File: src/rtl/mul_final_stage_pkg.sv
// Shared definitions for the multiplier back end: default widths, M-extension
// opcode encodings and the helper that decides which product word an op returns.
// Ports: none (package only).

`ifndef MUL_FINAL_STAGE_DEFINES
`define MUL_FINAL_STAGE_DEFINES
`define WORD_WIDTH    32
`define MUL_OP_MUL    2'b00
`define MUL_OP_MULH   2'b01
`define MUL_OP_MULHSU 2'b10
`define MUL_OP_MULHU  2'b11
`endif

package mul_final_stage_pkg;

   localparam int DEF_WORD_WIDTH = `WORD_WIDTH;
   localparam int DEF_TAG_WIDTH  = 6;

   typedef enum logic [1:0] {
      MUL_OP_MUL    = `MUL_OP_MUL,
      MUL_OP_MULH   = `MUL_OP_MULH,
      MUL_OP_MULHSU = `MUL_OP_MULHSU,
      MUL_OP_MULHU  = `MUL_OP_MULHU
   } mul_op_e;

   // Every op except MUL returns the upper word. Sign treatment of the operands
   // has already been folded into the partial products upstream, so all three
   // high variants select the same bits here.
   function automatic logic op_selects_high(input mul_op_e op);
      logic high;
      case (op)
         MUL_OP_MUL:    high = 1'b0;
         MUL_OP_MULH,
         MUL_OP_MULHSU,
         MUL_OP_MULHU:  high = 1'b1;
         default:       high = 1'b0;
      endcase
      return high;
   endfunction

endpackage

File: src/rtl/mul_result_sel.sv
// Combinational result-word select from a resolved product; also used by the bypass path.
// Ports: product (resolved sum, PRODUCT_WIDTH bits), op (M-extension opcode) in;
//        result (WORD_WIDTH-bit architectural word) out.

module mul_result_sel
   import mul_final_stage_pkg::*;
#(
   parameter int WORD_WIDTH    = DEF_WORD_WIDTH,
   parameter int PRODUCT_WIDTH = 2 * (WORD_WIDTH + 1)
) (
   input  logic [PRODUCT_WIDTH-1:0] product,
   input  logic [1:0]               op,
   output logic [WORD_WIDTH-1:0]    result
);

   // Bits above the double word only exist because the redundant form needs
   // guard bits; they never reach the architectural result.
   logic [PRODUCT_WIDTH-2*WORD_WIDTH-1:0] unused_guard_bits;
   assign unused_guard_bits = product[PRODUCT_WIDTH-1:2*WORD_WIDTH];

   always_comb begin
      result = product[WORD_WIDTH-1:0];
      if (op_selects_high(mul_op_e'(op))) begin
         result = product[2*WORD_WIDTH-1:WORD_WIDTH];
      end
   end

endmodule

File: src/rtl/mul_final_stage.sv
// Multiplier back end: resolves the Wallace sum/carry pair with a carry-propagate
// add and delivers the selected word through a two-entry valid/ready pipeline.
// Ports: clk, rst_n; in_valid/in_ready with in_add_a, in_add_b, in_op, in_tag;
//        flush; out_valid/out_ready with out_result, out_tag.

module mul_final_stage
   import mul_final_stage_pkg::*;
#(
   parameter int WORD_WIDTH            = DEF_WORD_WIDTH,
   parameter int PARTIAL_PRODUCT_WIDTH = 2 * (WORD_WIDTH + 1),
   parameter int TAG_WIDTH             = DEF_TAG_WIDTH
) (
   input  logic                             clk,
   input  logic                             rst_n,

   input  logic                             in_valid,
   output logic                             in_ready,
   input  logic [PARTIAL_PRODUCT_WIDTH-1:0] in_add_a,
   input  logic [PARTIAL_PRODUCT_WIDTH-1:0] in_add_b,
   input  logic [1:0]                       in_op,
   input  logic [TAG_WIDTH-1:0]             in_tag,

   input  logic                             flush,

   output logic                             out_valid,
   input  logic                             out_ready,
   output logic [WORD_WIDTH-1:0]            out_result,
   output logic [TAG_WIDTH-1:0]             out_tag
);

   // S1: raw operand pair
   logic                             s1_valid;
   logic [PARTIAL_PRODUCT_WIDTH-1:0] s1_a;
   logic [PARTIAL_PRODUCT_WIDTH-1:0] s1_b;
   logic [1:0]                       s1_op;
   logic [TAG_WIDTH-1:0]             s1_tag;

   // S2: resolved product
   logic                             s2_valid;
   logic [PARTIAL_PRODUCT_WIDTH-1:0] s2_product;
   logic [1:0]                       s2_op;
   logic [TAG_WIDTH-1:0]             s2_tag;

   logic                             s1_sum_carry_out_dropped;
   logic [PARTIAL_PRODUCT_WIDTH-1:0] s1_sum;
   logic                             s2_adv;
   logic                             in_xfer;
   logic                             out_xfer;

   // Sum is taken modulo 2^PARTIAL_PRODUCT_WIDTH; the redundant pair may
   // legitimately overflow and the carry out carries no information.
   assign s1_sum = s1_a + s1_b;
   assign s1_sum_carry_out_dropped = 1'b0;

   // S2 takes S1 when it is empty or draining this cycle. A flush blocks the
   // drain so nothing is handed off in the flush cycle.
   assign s2_adv    = s1_valid & (~s2_valid | (out_ready & ~flush));
   assign in_ready  = ~flush & (~s1_valid | s2_adv);
   assign out_valid = s2_valid & ~flush;

   assign in_xfer   = in_valid & in_ready;
   assign out_xfer  = out_valid & out_ready;

   // Valid bits
   always_ff @(posedge clk or negedge rst_n) begin
      if (!rst_n) begin
         s1_valid <= 1'b0;
         s2_valid <= 1'b0;
      end else if (flush) begin
         s1_valid <= 1'b0;
         s2_valid <= 1'b0;
      end else begin
         if (in_xfer) begin
            s1_valid <= 1'b1;
         end else if (s2_adv) begin
            s1_valid <= 1'b0;
         end

         if (s2_adv) begin
            s2_valid <= 1'b1;
         end else if (out_xfer) begin
            s2_valid <= 1'b0;
         end
      end
   end

   // S1 payload: loads only on an accepted input, otherwise holds.
   always_ff @(posedge clk or negedge rst_n) begin
      if (!rst_n) begin
         s1_a   <= '0;
         s1_b   <= '0;
         s1_op  <= MUL_OP_MUL;
         s1_tag <= '0;
      end else if (in_xfer) begin
         s1_a   <= in_add_a;
         s1_b   <= in_add_b;
         s1_op  <= in_op;
         s1_tag <= in_tag;
      end
   end

   // S2 payload: reset to zero so the output word and tag read zero after
   // reset; holds while stalled so the presented result stays stable.
   always_ff @(posedge clk or negedge rst_n) begin
      if (!rst_n) begin
         s2_product <= '0;
         s2_op      <= MUL_OP_MUL;
         s2_tag     <= '0;
      end else if (s2_adv) begin
         s2_product <= s1_sum;
         s2_op      <= s1_op;
         s2_tag     <= s1_tag;
      end
   end

   mul_result_sel #(
      .WORD_WIDTH    (WORD_WIDTH),
      .PRODUCT_WIDTH (PARTIAL_PRODUCT_WIDTH)
   ) u_result_sel (
      .product (s2_product),
      .op      (s2_op),
      .result  (out_result)
   );

   assign out_tag = s2_tag;

   logic unused_signals;
   assign unused_signals = s1_sum_carry_out_dropped;

endmodule

File: config.mk
export PLATFORM = ihp-sg13g2
export DESIGN_NAME = mul_final_stage
export DESIGN_NICKNAME = d
export VERILOG_FILES = /design/src/rtl/mul_final_stage_pkg.sv /design/src/rtl/mul_result_sel.sv /design/src/rtl/mul_final_stage.sv
export SDC_FILE = /design/constraint.sdc
export NUM_CORES = 1
export LEC_CHECK = 0
export ABC_AREA = 0
export BUFFER_PORTS_ARGS = -buffer_cell sg13g2_buf_2
export CORE_MARGIN = 20
export CORE_UTILIZATION = 30
export CTS_CLUSTER_DIAMETER = 200
export CTS_CLUSTER_SIZE = 6
export DETAILED_ROUTE_END_ITERATION = 8
export GPL_TIMING_DRIVEN = 0
export PLACE_DENSITY = 0.57
export SLEW_MARGIN = 15
export SYNTH_ARGS = -nofsm -noshare
export SYNTH_HDL_FRONTEND = slang
export SYNTH_SLANG_ARGS = --single-unit
File: constraint.sdc
create_clock -name clk -period 2.7 [get_ports clk]
set_input_delay 0.54 -clock clk [delete_from_list [all_inputs] [get_ports clk]]
set_output_delay 0.54 -clock clk [all_outputs]
set_load 0.02 [all_outputs]
==> impl_results.md <==
- Status: complete, but fails checks
- Failing checks: setup timing
- Routed WL: 56600 um
- Syn nets: 1417
- Synthesis-stage register bit count: 210
- CTS Buffer Depth: 3
- GRT Overall Usage: 7.02%
- Filler Cell Count: 4416
- Chip height: 310 um
- R2R Path Start: s1_a[29]$_DFFE_PN0P_
- Register area: 10300 um^2
- Initial Util: 30.7%
- Hold Path Stages: 2
- Synth warn: 1
- Die area: 96300 um^2
- Total grt overflow: 0
- Worst setup EP type: flip-flop
- Max stage delay on crit path: 0.18 ns
- Compound-gate portion of the synthesized area: 11.9%
- XOR/XNOR Fraction of Synth Area: 8.41%
- Reg2reg setup slack: -0.52 ns
- Hold Vio Cnt, Final: 0
- Largest family of logic cells by synthesized area: multiplexers
- Top Layer Used: Metal5
- Area leader, netlist: dfrbpq_1
- Fmax: 311 MHz
- Placed cell count: 1532
- Clock period minus worst slack: 3.22 ns
- Final Skew: 0.0125 ns
- Setup_tns: -1.18 ns
- First-pass GRT wire length: 77100 um
- Clock sinks: 210
- Initial antenna violation count: 0
- Clk Latency, worst-skew pair: 0.31 ns
- Die W: 310 um
- Commonest non-fill, non-tap cells in the layout: buf_1 (348), buf_2 (196), mux2_1 (182), dfrbpq_1 (182), o21ai_1 (145)
- Slew @ Worst Pin: 0.452 ns
- Mapped Avg Cell Area: 17.2 um^2
- Pre-antenna DRT Iters: 5
- Number of max-cap violations: 0
- Arrival time of the worst setup path: 3.40 ns
- Reg2reg path depth: 34
- Metal3 WL: 26000 um
- Final Non-Filler Cells: 1751
- Metal4 wire length: 2150 um
- Yosys top cell area share: 46.9%
- HP Class: flip-flop to flip-flop
- Vias in the first global route: 10.2k
- Clock Root Buffer: buf_8
- Multiplexer area fraction after synthesis: 15.1%
- Number of DRC markers in iteration 0: 544
- Leakage: 2.92 uW
- Final GP Congestion: 0.543
- Critical path class: flip-flop to flip-flop
- Worst rel slew slack: 82.0%
- Sequential area share after synthesis: 46.9%
- Worst R2R End: s2_product[29]$_DFFE_PN0P_
- Setup crit end: s2_product[29]$_DFFE_PN0P_
- RSZ-0062 raised after global routing: yes
- Launch point of the worst path: s1_a[29]$_DFFE_PN0P_
- WHS: 0.278 ns
- # rows: 70
- Port bufs: 180
- CP Launch Type: flip-flop
- CTS Buf Count: 44
- Power Density: 449 nW/um^2
- Peak VDD IR: 0.00828 V
- Pwr Total: 12500 uW
- Crit-path max FO: 3
- Syn Inst Count: 1272
- Synthesized cell area: 21900 um^2
- Finished Cell Area: 27800 um^2
- Via Count: 10.5k
- Post-route ant nets: 0
- HPWL Detailed: 41900 um
- Largest net degree at the start of global routing: 9
- Avg WL per Cell: 32.3 um
- Final setup fails: 8
- Core area: 71400 um^2
- Multi-input logic area: 10600 um^2
- Synthesis-to-finish area growth: 26.8%
- Largest cells by area after synthesis: dfrbpq_1 (47%), mux2_1 (15%), o21ai_1 (6.0%)
- Metal2 wire length: 28400 um
- H-tree lvl count: 3
- Clock-pin transition on the worst setup and hold timing paths: 0.03 ns
- Fraction of layout cells with a size suffix above 1: 18.5%
- Vias/cell: 5.97
- Diodes inserted: 0
- Fin nets: 1893
- Critical Path Most Common Cell: buf_1
- Pins over their fanout limit: 0
- Crit-path slowest cell: dfrbpq_1
- Tapcell count: 0
- Worst path required time: 2.88 ns
- DRC: 0
- Hold buffer count at CTS: 0
- Slew Limit Fails: 0
- Worst setup margin: -0.517 ns
- Placed cell area: 24100 um^2
- CTS tree: done
- Library cells used by synthesis: 29
- Simple-Gate Fraction of Synth Area: 12.1%
- Num ports: 185
- Most common cell after layout, fill and taps aside: buf_1
- Fin crit share: 119%
## cell usage after synthesis
cell,count
a221oi_1,19
o21ai_1,145
nand3_1,27
nor2b_2,1
buf_8,2
buf_2,11
nor3_2,1
nand4_1,1
or2_1,17
nor2_1,83
nand3b_1,4
nand2b_1,11
nand2_1,99
nor4_1,8
nor2b_1,13
inv_1,48
xnor2_1,84
xor2_1,43
buf_4,1
and2_1,20
buf_1,111
a22oi_1,16
mux2_1,182
and3_1,10
a21o_1,31
nor3_1,23
a21oi_1,49
dfrbpq_1,210
or3_1,2
## repair_timing
action	4_1_cts	5_1_grt
endpoints found under the hold margin	0	0
pin swaps	33	62
gates cloned	0	0
gates resized for setup	31	70
setup buffers	32	201
setup endpoints to repair	13	24
## sequential cells by signal, indices dropped and copies added (netlist names)
name        count
s1_valid        1
s2_product     64
s1_op           2
s2_valid        1
s1_tag          6
s1_a           64
s2_op           2
out_tag         6
s1_b           64
## cell families (layout without fill, tap and decap cells)
group                  count (synthesis)  after routing
multiplexers                         182            182
XOR/XNOR                             127            127
flip-flops                           210            210
AO/OA/AOI/OAI                        260            260
AND/OR/NAND/NOR                      320            320
buffers and inverters                173            652
## critical path, delay by kind of cell, from the launching register on
| family | cells | cell delay, ns |
|---|---|---|
| buffers and inverters | 31 | 2.57 |
| XOR/XNOR | 2 | 0.26 |
| flip-flops | 1 | 0.18 |
| AO/OA/AOI/OAI | 1 | 0.07 |
## per-stage QoR
stage | util [%] | setup slack, ns
after floorplan | - | 0.217
after global placement | 33.0 | -0.882
after detailed placement | 33.8 | -0.475
after CTS | 37.1 | -0.0532
after global routing | 38.9 | -0.635
final | 38.9 | -0.517
## per-layer routing
layer   up-vias  track usage, %
Metal1     5446               -
Metal5        -               0
Metal3      229            12.2
Metal4        4           0.167
Metal2     4775            16.0
## where the power goes
part	internal [uW]	switching, uW
combinational	1590	1820
sequential	5190	378
clock	2380	1100
total	9160	3300
## worst min path at each step
stage	startpoint	to	slack, ns
global route	s2_product[51]$_DFFE_PN0P_	s2_product[51]$_DFFE_PN0P_	0.29
global placement	s2_product[44]$_DFFE_PN0P_	s2_product[44]$_DFFE_PN0P_	0.27
finish	s2_product[8]$_DFFE_PN0P_	s2_product[8]$_DFFE_PN0P_	0.28
floorplan	s2_product[62]$_DFFE_PN0P_	s2_product[62]$_DFFE_PN0P_	0.26
detailed placement	s2_product[46]$_DFFE_PN0P_	s2_product[46]$_DFFE_PN0P_	0.28
CTS	s2_product[46]$_DFFE_PN0P_	s2_product[46]$_DFFE_PN0P_	0.28
## cell type report
type | instances | area share (%)
Multi-Input combinational cell | 889 | 38.2
Sequential cell | 210 | 37.2
Timing Repair Buffer | 461 | 13.7
Clock buffer | 49 | 7.29
Buffer | 94 | 2.64
Inverter | 48 | 0.947
Note: power is estimated with default switching activity, not from simulation.
